===== config.mk =====
export PLATFORM = asap7
export DESIGN_NAME = vga_sync_decoder
export DESIGN_NICKNAME = d
export VERILOG_FILES = /design/src/rtl/vga_sync_decoder.sv
export SDC_FILE = /design/constraint.sdc
export NUM_CORES = 1
export LEC_CHECK = 0
export ABC_AREA = 1
export BUFFER_PORTS_ARGS = -buffer_cell BUFx4_ASAP7_75t_R
export CAP_MARGIN = 20
export CELL_PAD_IN_SITES_DETAIL_PLACEMENT = 0
export CELL_PAD_IN_SITES_GLOBAL_PLACEMENT = 1
export CORE_AREA = 1 1 15.5 15.7
export CORNER = TC
export CTS_BUF_LIST = BUFx16f_ASAP7_75t_R
export DETAILED_ROUTE_END_ITERATION = 12
export DIE_AREA = 0 0 16.5 16.7
export GPL_TIMING_DRIVEN = 1
export PLACE_DENSITY = 0.8
export SLEW_MARGIN = 25
export SYNTH_ARGS = -nofsm -noshare
export SYNTH_HDL_FRONTEND = slang
export SYNTH_SLANG_ARGS = --single-unit

===== constraint.sdc =====
# times in ps, capacitances in fF
create_clock -name pclk -period 486 [get_ports pclk]
set_input_delay 97.2 -clock pclk [delete_from_list [all_inputs] [get_ports pclk]]
set_output_delay 97.2 -clock pclk [all_outputs]
set_load 10 [all_outputs]

===== src/rtl/vga_sync_decoder.sv =====
// vga_sync_decoder: recovers line/frame timing from hs/vs/rgb,
// regenerates pixel coordinates, tracks lock and a per-frame checksum.
module vga_sync_decoder #(
  parameter int   H_TOTAL       = 1056,
  parameter int   V_TOTAL       = 628,
  parameter int   H_ACTIVE      = 800,
  parameter int   V_ACTIVE      = 600,
  parameter int   H_SYNC_TO_ACT = 216,
  parameter int   V_SYNC_TO_ACT = 27,
  parameter logic HS_POL        = 1'b1,
  parameter logic VS_POL        = 1'b1,
  parameter int   LOCK_FRAMES   = 2
) (
  input  logic        pclk,
  input  logic        rst,
  input  logic        hs,
  input  logic        vs,
  input  logic [3:0]  r,
  input  logic [3:0]  g,
  input  logic [3:0]  b,
  output logic        pix_valid,
  output logic [10:0] x,
  output logic [10:0] y,
  output logic [11:0] pix,
  output logic [10:0] h_total,
  output logic [10:0] v_total,
  output logic        locked,
  output logic        frame_done,
  output logic [15:0] frame_sum,
  output logic        sync_err
);

  localparam logic [10:0] CMAX = 11'h7FF;
  localparam logic [11:0] HTOT = 12'(H_TOTAL);
  localparam logic [10:0] VTOT = 11'(V_TOTAL);
  localparam logic [10:0] HS0  = 11'(H_SYNC_TO_ACT);
  localparam logic [10:0] HS1  = 11'(H_SYNC_TO_ACT + H_ACTIVE);
  localparam logic [10:0] VS0  = 11'(V_SYNC_TO_ACT);
  localparam logic [10:0] VS1  = 11'(V_SYNC_TO_ACT + V_ACTIVE);
  localparam logic [7:0]  LOCKN = 8'(LOCK_FRAMES);

  // input stage
  logic        hs_q, hs_q2;
  logic        vs_q, vs_q2;
  logic [11:0] rgb_q;

  // timing state
  logic [10:0] hcnt_q, hcnt_d;
  logic [10:0] lcnt_q, lcnt_d;
  logic        vs_pend_q, vs_pend_d;
  logic [11:0] rgb_q2;

  // frame state
  logic        frame_bad_q, frame_bad_d;
  logic        frame_seen_q, frame_seen_d;
  logic [7:0]  good_cnt_q, good_cnt_d;
  logic [15:0] acc_q, acc_d;

  // registered outputs
  logic        pix_valid_q, pix_valid_d;
  logic [10:0] x_q, x_d;
  logic [10:0] y_q, y_d;
  logic [11:0] pix_q, pix_d;
  logic [10:0] h_total_q, h_total_d;
  logic [10:0] v_total_q, v_total_d;
  logic        locked_q, locked_d;
  logic        frame_done_q, frame_done_d;
  logic [15:0] frame_sum_q, frame_sum_d;
  logic        sync_err_q, sync_err_d;

  // combinational helpers
  logic        hs_edge, vs_edge;
  logic        hcnt_sat;
  logic [11:0] line_len;
  logic        bad_line;
  logic        take_vs;
  logic [10:0] frame_len;
  logic        bad_now;
  logic        good_frame;
  logic        judge;
  logic [15:0] acc_plus;
  logic        in_win;

  assign pix_valid  = pix_valid_q;
  assign x          = x_q;
  assign y          = y_q;
  assign pix        = pix_q;
  assign h_total    = h_total_q;
  assign v_total    = v_total_q;
  assign locked     = locked_q;
  assign frame_done = frame_done_q;
  assign frame_sum  = frame_sum_q;
  assign sync_err   = sync_err_q;

  // line counter, line-length check and vs-aligned line counter
  always_comb begin
    hs_edge  = (hs_q == HS_POL) && (hs_q2 != HS_POL);
    vs_edge  = (vs_q == VS_POL) && (vs_q2 != VS_POL);
    hcnt_sat = (hcnt_q == CMAX);
    line_len = {1'b0, hcnt_q} + 12'd1;
    bad_line = hs_edge && (hcnt_sat || (line_len != HTOT));

    hcnt_d = hcnt_q;
    if (hs_edge) begin
      hcnt_d = '0;
    end else if (!hcnt_sat) begin
      hcnt_d = hcnt_q + 11'd1;
    end

    h_total_d = h_total_q;
    if (hs_edge) begin
      h_total_d = hcnt_sat ? CMAX : line_len[10:0];
    end

    take_vs   = vs_pend_q || vs_edge;
    lcnt_d    = lcnt_q;
    vs_pend_d = vs_pend_q;
    if (hs_edge) begin
      vs_pend_d = 1'b0;
      if (take_vs) begin
        lcnt_d = '0;
      end else if (lcnt_q != CMAX) begin
        lcnt_d = lcnt_q + 11'd1;
      end
    end else if (vs_edge) begin
      vs_pend_d = 1'b1;
    end
  end

  // frame judgement, lock tracking and checksum
  always_comb begin
    frame_len  = (lcnt_q == CMAX) ? CMAX : lcnt_q + 11'd1;
    bad_now    = frame_bad_q || bad_line;
    good_frame = (frame_len == VTOT) && !bad_now;
    judge      = vs_edge && frame_seen_q;

    good_cnt_d = good_cnt_q;
    if (judge) begin
      if (!good_frame) begin
        good_cnt_d = '0;
      end else if (good_cnt_q != 8'hFF) begin
        good_cnt_d = good_cnt_q + 8'd1;
      end
    end

    locked_d = locked_q;
    if (bad_line) begin
      locked_d = 1'b0;
    end
    if (judge) begin
      locked_d = (good_cnt_d >= LOCKN);
    end

    sync_err_d   = bad_line && locked_q;
    frame_bad_d  = vs_edge ? 1'b0 : bad_now;
    frame_seen_d = frame_seen_q || vs_edge;
    frame_done_d = vs_edge;
    v_total_d    = vs_edge ? frame_len : v_total_q;

    acc_plus = acc_q;
    if (pix_valid_q) begin
      acc_plus = acc_q + {4'b0, pix_q};
    end
    acc_d       = vs_edge ? 16'd0 : acc_plus;
    frame_sum_d = vs_edge ? acc_plus : frame_sum_q;
  end

  // active-window decode for the pixel output stage
  always_comb begin
    in_win = frame_seen_q
          && (hcnt_q >= HS0) && (hcnt_q < HS1)
          && (lcnt_q >= VS0) && (lcnt_q < VS1);
    pix_valid_d = in_win;
    x_d   = in_win ? hcnt_q - HS0 : 11'd0;
    y_d   = in_win ? lcnt_q - VS0 : 11'd0;
    pix_d = in_win ? rgb_q2 : 12'd0;
  end

  // stage 1: sample sync and colour, keep previous sync level
  always_ff @(posedge pclk) begin
    if (rst) begin
      hs_q  <= 1'b0;
      hs_q2 <= 1'b0;
      vs_q  <= 1'b0;
      vs_q2 <= 1'b0;
      rgb_q <= '0;
    end else begin
      hs_q  <= hs;
      hs_q2 <= hs_q;
      vs_q  <= vs;
      vs_q2 <= vs_q;
      rgb_q <= {r, g, b};
    end
  end

  // stage 2: pixel/line counters aligned with the delayed colour
  always_ff @(posedge pclk) begin
    if (rst) begin
      hcnt_q    <= '0;
      lcnt_q    <= '0;
      vs_pend_q <= 1'b0;
      rgb_q2    <= '0;
      h_total_q <= '0;
    end else begin
      hcnt_q    <= hcnt_d;
      lcnt_q    <= lcnt_d;
      vs_pend_q <= vs_pend_d;
      rgb_q2    <= rgb_q;
      h_total_q <= h_total_d;
    end
  end

  // frame bookkeeping: lock, error pulse, height and checksum
  always_ff @(posedge pclk) begin
    if (rst) begin
      frame_bad_q  <= 1'b0;
      frame_seen_q <= 1'b0;
      good_cnt_q   <= '0;
      acc_q        <= '0;
      locked_q     <= 1'b0;
      sync_err_q   <= 1'b0;
      frame_done_q <= 1'b0;
      v_total_q    <= '0;
      frame_sum_q  <= '0;
    end else begin
      frame_bad_q  <= frame_bad_d;
      frame_seen_q <= frame_seen_d;
      good_cnt_q   <= good_cnt_d;
      acc_q        <= acc_d;
      locked_q     <= locked_d;
      sync_err_q   <= sync_err_d;
      frame_done_q <= frame_done_d;
      v_total_q    <= v_total_d;
      frame_sum_q  <= frame_sum_d;
    end
  end

  // stage 3: registered pixel outputs
  always_ff @(posedge pclk) begin
    if (rst) begin
      pix_valid_q <= 1'b0;
      x_q         <= '0;
      y_q         <= '0;
      pix_q       <= '0;
    end else begin
      pix_valid_q <= pix_valid_d;
      x_q         <= x_d;
      y_q         <= y_d;
      pix_q       <= pix_d;
    end
  end

endmodule


* Yosys cells after proc, flatten, opt, wreduce, memory -nomap -nowiden
Cells that the tools add are included.
Operators by class: reduce and logical (&&, ||, !) cells 21, equality and inequality tests 6, mux-type cells 10, $lt $le $gt $ge 5, bitwise operators 3, $add $sub $neg 7
Operators with widths (number):
- $mux W11 | 4
- $mux W8 | 3
- $add A11 B1 Y11 const B | 2
- $eq A11 B11 Y1 const B | 2
- $lt A11 B10 Y1 const B | 2
- $add A16 B12 Y16 | 1
- $mux W16 | 1
- $add A11 B1 Y12 const B | 1
- $ne A12 B11 Y1 const B | 1
- $eq A11 B10 Y1 const B | 1
- $ge A11 B5 Y1 const B | 1
- $ge A11 B8 Y1 const B | 1
- $ne A11 B11 Y1 const B | 1
- $sub A11 B5 Y11 const B | 1
- $sub A11 B8 Y11 const B | 1
- $logic_and A1 B1 Y1 | 10
- $add A8 B1 Y8 const B | 1
- $ge A8 B2 Y1 const B | 1
- $ne A8 B8 Y1 const B | 1
- $reduce_or A2 Y1 | 3
- $logic_or A1 B1 Y1 | 4
- $reduce_bool A2 Y1 | 2
- $not A1 Y1 | 3
- $mux W1 | 2
- other kinds (2) | 2
Word-level totals: word-level logic and storage cells 75, output and inout bits 76, register bits after elaboration 153, input port bits 16

* Depth between registers and ports, before layout
Gate-level depths: netlist of the first run.
depth in word-level cells 11, gate-level depth with buffers 13, depth with buffers taken out 13

* Worst setup path after synthesis of the first run
OpenSTA, ideal clock, no wires.
kind reg-to-reg, from register pix_q[1] (netlist: pix[1]), to register acc_q[11], arrival 386.6 ps, buffers on the path 0, setup slack 91.3 ps, data required time 477.8 ps, period minus slack after synthesis 394.7 ps, cell stages (with the launch flop) 14, setup time 8.2 ps, cells stage by stage DFFHQNx1 -> INVx1 -> FAx1 -> INVx1 -> FAx1 -> NOR2x1 -> OA21x2 -> NAND2x1 -> AO21x1 -> OAI21x1 -> AOI21x1 -> XNOR2x2 -> AOI21x1 -> NOR2x1
On the way: word-level cells in the longest chain between the ends 2
Ends and longest elaborated chain:
- start, declared | line 63 | logic [11:0] pix_q, pix_d;
- start signal, assigned | line 249 | pix_q <= pix_d;
- $add A16 B12 Y16 | line 162 | acc_plus = acc_q + {4'b0, pix_q};
- $mux W16 | line 161 | if (pix_valid_q) begin
- end signal, assigned | line 219 | acc_q <= '0;
- end signal, assigned | line 229 | acc_q <= acc_d;
- end, declared | line 57 | logic [15:0] acc_q, acc_d;
No other way between the ends. A chain may end at the register's enable or synchronous reset.

* Worst setup path in the final report of the first run
from register pix_q[0] (netlist: pix[0]), to register acc_q[11]
The elaborated chain is that of the path after synthesis.

==> reports/results.ini, run 1 <==
[worst_setup_path]
reg2reg_to = acc_q[11]
path_class = register to register
max_stage_delay_ps = 63
crit_buf_inv = 1
endpoint_kind = register
path_delay_family = compound AO/OA/AOI/OAI gates
cp.required_ps = 530
reg2reg_depth = 13
cp-startpoint = pix[0]
crit_end = acc_q[11]
path_cells = NOR2x1, FAx1, INVx1, FAx1, NOR2x1, OA21x2, NAND2x1, AO21x1, OAI21x1, AOI21x1, XNOR2x2, AOI21x1, NOR2x1
cp.arrival_ps = 441
r2r-start = pix[0]
path_max_fanout = 3
crit_top_cell = NOR2x1
critPathLaunchType = register
crit_cells = 13
rrSetupSlack_ps = 89
crit_slowest_cell = DFFHQNx1

[timing]
relSlewSlack_pct = 51.8
final-max-slew-violation-count = 0
tightest_slew_ps = 154
hold_slack_ps = 41.3
clock.fmax_mhz = 2520
finalHoldViolCount = 0
fin_worst_skew_ps = 10.7
setup_tns_ps = 0
finalSetupViolCount = 0
finalCritPeriodShare_pct = 81.6
period_minus_slack_ps = 397
rsz0062_at_grt = false

[clock_tree]
cts_hold_buf = 0
h-tree-depth = 4
insertion_delay_ps = 64
cts_setup_buffers = 0
numClockSinks = 153
cts_buffers = 17
cts_max_path_buffers = 2
root_buffer = BUFx16f
cts_resized = 0
clkTransAtPathRegs_ps = 12
cts_tree = done

[detailed_routing]
dr_wl_m4_um = 114
maxUsedRoutingLayer = M5
wl_mm = 1.66
m3_length_um = 807
vias = 5904
wl_per_cell_um = 1.77
drt-m2-wl_um = 677
ant_nets = 0
avgViaCountPerCell = 6.29
drtIter0Drc = 119
firstDrtPassIters = 4
drcViolationCount = 0

[power]
power.leakage_uw = 0.117
power_density_nw_per_um2 = 7940
peakVddDrop_v = 0.00362

[floorplanning]
start_util_pct = 45.2
die_h_um = 16.7
design.portCount = 92
rows = 54
fp.dieArea_sq_um = 276
core_area_sq_um = 211
dieWidth_um = 16.5

[place]
post-dp-hpwl_mm = 1.23
portBuffers = 91
gp_congestion = 0.529
placed_cell_area_sq_um = 107

[global_routing]
groute.usage.overall_pct = 7.64
grt_max_degree = 33
first_global_vias = 5756
grt_overflow = 0
grt_first_pass_wirelength_mm = 2.70

[synthesis]
syn-mean-instance-area_sq_um = 0.132
syn_area_sq_um = 95.4
yosys.cell_types.count = 37
synth_area_leader_cell = DFFHQNx1
ys_ff_latch = 153
ys.flop_type = DFFHQNx1
async_flop_share_pct = 0
synth_seq_area_share_pct = 46.8
yosys_warnings = 1
synth_most_common_cell = DFFHQNx1
ys_top_cells_by_area = DFFHQNx1 47%, NOR2x1 8.8%, AND2x2 6.5%
synth_top_area_share_pct = 46.8
synthCells = 725
netlist_top_cells_count = 153 x DFFHQNx1, 136 x INVx1, 96 x NOR2x1

[final_layout]
drive_gt1_share_pct = 32.4
antenna-diode-count = 0
fin_util_pct = 54.2
final_cell_area_sq_um = 114
final_nets = 836
areaGrowthSynthToFinish_pct = 20.0

[outcome]
status = complete, no violations

[hold_path]
hold_start = rgb_q2[0]
hp-class = register to register

[flow_run]
cap_violations = 0

==> cell type report <==
type                            count  area [sq um]
Tap cell                          108          3.15
Multi-Input combinational cell    407          42.7
Tie cell                            2        0.0875
Fill cell                        1022          96.6
Clock buffer                       23          7.38
Timing Repair Buffer               96          9.72
Sequential cell                   153          44.6
Clock inverter                      8         0.525
Inverter                          141          6.27
==> stage by stage <==
| step | power [uW] | worst slack (ps) | std cells |
|---|---|---|---|
| final | 909 | 89.3 | 938 |
| after global routing | 927 | 74.1 | 938 |
| after CTS | 912 | 94.2 | 938 |
| after detailed placement | 426 | 94.8 | 907 |
| after global placement | 426 | 98.4 | 907 |
| after floorplan | 419 | 91.3 | 726 |
==> worst register-to-register path: cells and delay by family, from the launching register on <==
family / cells / stage delay (ps)
AOI/OAI and AO/OA: 5 / 111
adders and majority gates: 2 / 69
and+or+nand+nor: 4 / 78
buffers and inverters: 1 / 21
xor gates and xnor gates: 1 / 37
DFF: 1 / 63
==> worst min path at each step <==
stage | slack [ps] | end | cells after the start
finish | 41 | pix[0] | 1
global route | 44 | pix[0] | 1
CTS | 46 | pix[0] | 1
detailed placement | 49 | pix[11] | 1
global placement | 49 | rgb_q2[0] | 1
floorplan | 48 | pix[0] | 1
==> routing by layer <==
metal  vias up  global-route usage [%]
M7           -                       0
M6           0                       0
M5           0                    2.52
M4          70                    2.74
M3         213                    15.1
M2        3175                    17.0
M1        2446                       -
==> sequential cells by signal, summed over array words and instances, names as in the netlist, 11 cells and up <==
register / count
frame_sum: 16
h_total: 11
x: 11
hcnt_q: 11
acc_q: 16
v_total: 11
y: 11
lcnt_q: 11
rgb_q: 12
rgb_q2: 12
pix: 12
==> where the power goes <==
group          switching [uW]  internal (uW)  total [uW]
combinational            19.4           11.9        31.4
clock                     165            327         492
sequential               3.32            382         385
total                     188            720         909
==> cell usage in the layout (no fill, tap or decap) <==
cell,n
DFFHQNx1,153
INVx1,138
NOR2x1,96
BUFx4,91
AND2x2,71
NAND2x1,36
AO21x1,32
AO32x1,28
BUFx16f,23
XOR2x2,20
OA21x2,17
AOI21x1,16
AND3x1,13
OAI21x1,12
AO22x1,11
XNOR2x2,10
OAI22x1,7
INVx2,5
OA211x2,5
NOR3x1,5
INVx3,5
BUFx3,5
NOR2x2,4
NAND2x2,4
NAND3x1,3
AND3x2,2
AND2x4,2
AND4x1,2
AOI211x1,2
MAJx2,2
FAx1,2
TIELOx1,2
OR4x1,1
NOR3x2,1
AND5x1,1
OR2x2,1
OR3x1,1
INVx5,1
==> cells by family (layout without fill, tap and decap cells) <==
kind of cell               after synthesis  after routing  synth area share, %
AOI/OAI and AO/OA                      130            130                 15.2
xor gates and xnor gates                30             30                 5.05
adders and majority gates                4              4                0.703
buffers and inverters                  164            268                 8.42
other                                    1              2               0.0459
and+or+nand+nor                        243            243                 23.8
DFF                                    153            153                 46.8
Power figures use the tool's default switching activity.
==> inputs of run 2 (changes only) <==
--- a/config.mk
+++ b/config.mk
@@ -5,18 +5,18 @@
 export SDC_FILE = /design/constraint.sdc
 export NUM_CORES = 1
 export LEC_CHECK = 0
-export ABC_AREA = 1
+export ABC_AREA = 0
 export BUFFER_PORTS_ARGS = -buffer_cell BUFx4_ASAP7_75t_R
 export CAP_MARGIN = 20
 export CELL_PAD_IN_SITES_DETAIL_PLACEMENT = 0
 export CELL_PAD_IN_SITES_GLOBAL_PLACEMENT = 1
-export CORE_AREA = 1 1 15.5 15.7
+export CORE_AREA = 1 1 15.4 15.6
 export CORNER = TC
 export CTS_BUF_LIST = BUFx16f_ASAP7_75t_R
 export DETAILED_ROUTE_END_ITERATION = 12
-export DIE_AREA = 0 0 16.5 16.7
+export DIE_AREA = 0 0 16.4 16.6
 export GPL_TIMING_DRIVEN = 1
-export PLACE_DENSITY = 0.8
+export PLACE_DENSITY = 0.81
 export SLEW_MARGIN = 25
 export SYNTH_ARGS = -nofsm -noshare
 export SYNTH_HDL_FRONTEND = slang
==> constraint.sdc (replaced) <==
# times in ps, capacitances in fF
create_clock -name pclk -period 409 [get_ports pclk]
set_input_delay 81.8 -clock pclk [delete_from_list [all_inputs] [get_ports pclk]]
set_output_delay 81.8 -clock pclk [all_outputs]
set_load 10 [all_outputs]
==> run 2 against run 1 <==
Clock-buffer cell count fell by 5. Worst setup slack lost 73 ps. Clock skew is 1.8 ps lower. Via count up 0.73%. Combinational power up 31%. Cell count fell by 2.6%. Critical path depth down 2. Utilization is 0.86 points higher. Die area decreased by 1.2%. Non-clock buffer count up 10. Sequential share of layout area grew 0.41 points. Wire length shrank 2.8%.
==> reports/results.ini, run 2 <==
[synthesis]
ys_top_cells_by_area = DFFHQNx1 47%, NOR2x1 7.1%, INVx1 4.7%
synth_seq_area_share_pct = 46.7
netlist_top_cells_count = 153 x DFFHQNx1, 103 x INVx1, 78 x NOR2x1
syn_area_sq_um = 95.5
async_flop_share_pct = 0
syn-mean-instance-area_sq_um = 0.136
synth_most_common_cell = DFFHQNx1
ys.flop_type = DFFHQNx1
yosys_warnings = 1
yosys.cell_types.count = 37
ys_ff_latch = 153
synthCells = 703
synth_area_leader_cell = DFFHQNx1
synth_top_area_share_pct = 46.7

[detailed_routing]
vias = 5947
firstDrtPassIters = 4
drcViolationCount = 0
ant_nets = 0
wl_mm = 1.61
avgViaCountPerCell = 6.51
drtIter0Drc = 105
wl_per_cell_um = 1.76

[worst_setup_path]
cp.required_ps = 446
critPathLaunchType = register
path_max_fanout = 3
endpoint_kind = register
path_class = register to register
cp.arrival_ps = 430

[floorplanning]
rows = 53
start_util_pct = 46.5
die_h_um = 16.6
dieWidth_um = 16.4
core_area_sq_um = 206
design.portCount = 92
fp.dieArea_sq_um = 272

[final_layout]
antenna-diode-count = 0
final_cells = 914
areaGrowthSynthToFinish_pct = 18.5
final_nets = 814
final_common_cell = DFFHQNx1
drive_gt1_share_pct = 34.0
final_cell_mix = 153 x DFFHQNx1, 104 x INVx1, 91 x BUFx4
fillers = 1029

[place]
post-dp-hpwl_mm = 1.22
portBuffers = 91
gp_congestion = 0.553
preCtsSetupSlack_ps = 25.0
placedCellCount = 882

[power]
p_seq_share_pct = 45.6
internal_power_uw = 781
clkPwrFrac_pct = 50.3
combPwrFrac_pct = 4.1
peakVddDrop_v = 0.00391
power.leakage_uw = 0.115
power_density_nw_per_um2 = 8880
switching_power_uw = 224
switching_share_pct = 22.3

[timing]
rsz0062_at_grt = false
finalHoldViolCount = 0
clock.fmax_mhz = 2550
period_minus_slack_ps = 393
final-max-slew-violation-count = 0
setup_ws_ps = 16.2
fin_worst_skew_ps = 8.90
setup_tns_ps = 0
relSlewSlack_pct = 63.5
finalSetupViolCount = 0
finalCritPeriodShare_pct = 96.0
tightest_slew_ps = 117

[global_routing]
first_global_vias = 5669
grt_use_m2_pct = 16.0
busiest_layer = M2
grt_first_pass_wirelength_mm = 2.65
grtUsagem3_pct = 15.2
m4_usage_pct = 2.92
grt_overflow = 0
grt_max_degree = 30
groute.usage.overall_pct = 7.44

[clock_tree]
cts_tree = done
cts_buffers = 17
insertion_delay_ps = 62
cts_resized = 0
clkTransAtPathRegs_ps = 12
h-tree-depth = 4
numClockSinks = 153
cts_max_path_buffers = 2
root_buffer = BUFx16f

[flow_run]
cap_violations = 0

[hold_path]
hp-class = register to register

[outcome]
status = complete, no violations

==> run 2: cells by family after synthesis <==
group | share of synthesized area (%)
xor gates and xnor gates | 5.71
adders and majority gates | 1.66
DFF | 46.7
other | 0.0458
buffers and inverters | 7.81
and+or+nand+nor | 21.7
AOI/OAI and AO/OA | 16.3
==> run 2: cell type report <==
cell class | count | area [sq um] | area share (%)
Tie cell | 2 | 0.0875 | 0.0772
Clock inverter | 13 | 0.977 | 0.863
Inverter | 105 | 4.64 | 4.09
Multi-Input combinational cell | 411 | 43.4 | 38.3
Sequential cell | 153 | 44.6 | 39.4
Clock buffer | 18 | 5.77 | 5.10
Timing Repair Buffer | 106 | 10.7 | 9.41
Tap cell | 106 | 3.09 | 2.73
==> run 2: final timing paths <==
path | to | from | slack (ps) | cells past startpoint
setup / recovery | frame_sum[11] | pix[0] | 16 | 11
hold / removal | rgb_q2[2] | rgb_q[2] | 45 | 1
setup reg to reg | frame_sum[11] | pix[0] | 16 | 11
hold reg to reg | rgb_q2[2] | rgb_q[2] | 45 | 1
==> run 2: worst max-delay path, cell delays in order, from the launching register on <==
cell	delay, ps
DFFHQNx1	55
NOR2x1	19
FAx1	26
INVx1	21
FAx1	26
MAJx2	37
OA21x2	30
OR5x1	51
AO21x1	24
OA211x2	35
XNOR2x2	30
OAI22x1	14
==> run 2: routing by layer <==
metal | wire length (um) | vias to the layer above
M1 | - | 2459
M2 | 651 | 3201
M3 | 804 | 222
M4 | 108 | 65
M5 | 48 | 0
M6 | 0 | 0
M7 | 0 | -
==> run 2: power by group through the flow <==
stage          registers, uW  logic [uW]  clock network (uW)
4_1_cts                  458        41.6                 512
6_report                 458        41.1                 506
5_1_grt                  458        43.2                 528
3_5_place_dp             469        41.5                   0
2_1_floorplan            468        33.5                   0
3_3_place_gp             469        41.3                   0
==> run 2: what timing repair did <==
action / in CTS / in global routing
setup buffers: 0 / 1
setup endpoints to repair: 0 / 1
hold buffers: 0 / 0
==> run 2: stage by stage <==
step / power [uW] / hold slack [ps] / cell area [sq um] / util, %
global route: 1030 / 44.2 / 113 / 55.1
finish: 1010 / 45.3 / 113 / 55.1
floorplan: 502 / 48.7 / 95.6 / -
CTS: 1010 / 41.5 / 113 / 55.1
global placement: 510 / 49.0 / 106 / 51.8
detailed placement: 511 / 49.1 / 106 / 51.8
==> inputs of run 3 (changes only) <==
--- a/config.mk
+++ b/config.mk
@@ -10,13 +10,13 @@
 export CAP_MARGIN = 20
 export CELL_PAD_IN_SITES_DETAIL_PLACEMENT = 0
 export CELL_PAD_IN_SITES_GLOBAL_PLACEMENT = 1
-export CORE_AREA = 1 1 15.4 15.6
+export CORE_AREA = 1 1 16.6 16.8
 export CORNER = TC
 export CTS_BUF_LIST = BUFx16f_ASAP7_75t_R
 export DETAILED_ROUTE_END_ITERATION = 12
-export DIE_AREA = 0 0 16.4 16.6
-export GPL_TIMING_DRIVEN = 1
-export PLACE_DENSITY = 0.81
+export DIE_AREA = 0 0 17.6 17.8
+export GPL_TIMING_DRIVEN = 0
+export PLACE_DENSITY = 0.79
 export SLEW_MARGIN = 25
 export SYNTH_ARGS = -nofsm -noshare
 export SYNTH_HDL_FRONTEND = slang
==> run 3 against run 2 <==
Cell count increased by 3.5%. Worst setup slack got worse by 2.3 ps. Non-clock buffer count increased by 21. Clock power about the same. Sequential power about the same. Design area increased by 2.0%. Global-route usage decreased by 0.77 points. Largest cell class unchanged.
==> reports/results.ini, run 3 (same netlist as run 2, synthesis figures left out) <==
[outcome]
status = complete, no violations

[timing]
final-max-slew-violation-count = 0
finalSetupViolCount = 0
relSlewSlack_pct = 63.4
clock.fmax_mhz = 2530
fin_worst_skew_ps = 8.24
setup_tns_ps = 0
rsz0062_at_grt = false
finalHoldViolCount = 0
tightest_slew_ps = 117
finalCritPeriodShare_pct = 96.6
period_minus_slack_ps = 395

[worst_setup_path]
path_class = register to register
endpoint_kind = register
reg2reg_to = frame_sum[11]
critPathLaunchType = register
cp.required_ps = 450
reg2reg_depth = 11
path_max_fanout = 4
cp.arrival_ps = 436
r2r-start = pix[0]
rrSetupSlack_ps = 14

[detailed_routing]
ant_nets = 0
avgViaCountPerCell = 6.28
drcViolationCount = 0
dr_wl_m4_um = 102
m3_length_um = 805
wl_per_cell_um = 1.78
drt-m2-wl_um = 740
firstDrtPassIters = 4
wl_mm = 1.69
drtIter0Drc = 131
vias = 5940

[place]
gp_congestion = 0.568
portBuffers = 91
placed_cell_area_sq_um = 108
post-dp-hpwl_mm = 1.26

[clock_tree]
cts_tree = done
cts_buffers = 17
clkTransAtPathRegs_ps = 13
cts_resized = 0
h-tree-depth = 4
insertion_delay_ps = 61
numClockSinks = 153
cts_hold_buf = 0
cts_max_path_buffers = 2
root_buffer = BUFx16f

[hold_path]
min_path_cells = 1
hold_start = rgb_q[3]
hold-path-endpoint = rgb_q2[3]
hp-class = register to register

[final_layout]
areaGrowthSynthToFinish_pct = 20.9
drive_gt1_share_pct = 35.9
final_common_cell = DFFHQNx1
antenna-diode-count = 0
final_cell_area_sq_um = 115
final_cell_mix = 153 x DFFHQNx1, 103 x INVx1, 91 x BUFx4
final_nets = 835

[floorplanning]
start_util_pct = 39.2
fp.dieArea_sq_um = 313
die_h_um = 17.8
design.portCount = 92
dieWidth_um = 17.6
core_area_sq_um = 244
rows = 58

[global_routing]
groute.usage.overall_pct = 6.68
grt_max_degree = 17
first_global_vias = 5504
grt_first_pass_wirelength_mm = 2.68
grt_overflow = 0

[flow_run]
cap_violations = 0

[power]
power.leakage_uw = 0.118
peakVddDrop_v = 0.00468
power_density_nw_per_um2 = 8730

run 3: changes by cell type in the layout (fill, tap and decap cells not counted), sizes merged:
cell	change
BUF	+20
CKINVDC	+1
INV	+1
run 3: timing repair:
item                                    in CTS  in global routing
setup buffers                                0                  3
endpoints found under the setup margin       0                  1
endpoints found under the hold margin        0                  0
run 3: layer usage:
layer | GRT usage, % | vias up | part of all wire [%]
M3 | 12.9 | 220 | 48
M5 | 1.78 | 0 | 2.3
M7 | 0 | - | 0
M1 | - | 2502 | -
M6 | 0 | 0 | 0
M4 | 2.25 | 65 | 6.0
M2 | 15.8 | 3153 | 44
run 3: metrics by stage:
stage | setup slack [ps] | instances | util, % | power [uW] | hold slack (ps)
after detailed placement | 9.18 | 911 | 44.5 | 513 | 49.1
after CTS | 4.96 | 943 | 47.3 | 1010 | 45.0
after floorplan | 10.8 | 704 | - | 502 | 48.7
after global placement | 10.9 | 911 | 44.5 | 513 | 48.9
after global routing | 1.94 | 946 | 47.4 | 1030 | 44.5
final | 13.8 | 946 | 47.4 | 1010 | 43.6
run 3: area by class of cell:
| type | instances | area (sq um) |
|---|---|---|
| multi-input cells | 411 | 43.4 |
| tie cells | 2 | 0.0875 |
| flip-flops and latches | 153 | 44.6 |
| inverters | 105 | 4.64 |
| plain buffers | 33 | 2.84 |
| fillers | 1268 | 128 |
| clock buffers | 17 | 5.45 |
| well taps | 116 | 3.38 |
| clock inverters | 15 | 1.49 |
| repair buffers | 94 | 9.55 |
run 3: worst max-delay path by stage:
| stage | startpoint | to | cells past startpoint |
|---|---|---|---|
| global route | pix[0] | frame_sum[11] | 11 |
| finish | pix[0] | frame_sum[11] | 11 |
| global placement | pix[0] | frame_sum[11] | 11 |
| CTS | pix[0] | frame_sum[11] | 11 |
| floorplan | pix[1] | frame_sum[11] | 11 |
| detailed placement | pix[0] | frame_sum[11] | 11 |
run 3: critical path, stage by stage (launching register included):
cell and delay [ps]:
DFFHQNx1 64, NOR2x1 23, FAx1 25, INVx1 21, FAx1 27, MAJx2 39
OA21x2 30, OR5x1 45, AO21x1 25, OA211x2 35, XNOR2x2 30, OAI22x1 14
run 3: power by group:
group / total [uW] / internal [uW] / switching (uW) / leakage, uW
registers: 457 / 453 / 4.18 / 0.0337
logic: 43.7 / 16.8 / 26.8 / 0.0745
clock network: 507 / 301 / 207 / 0.0102
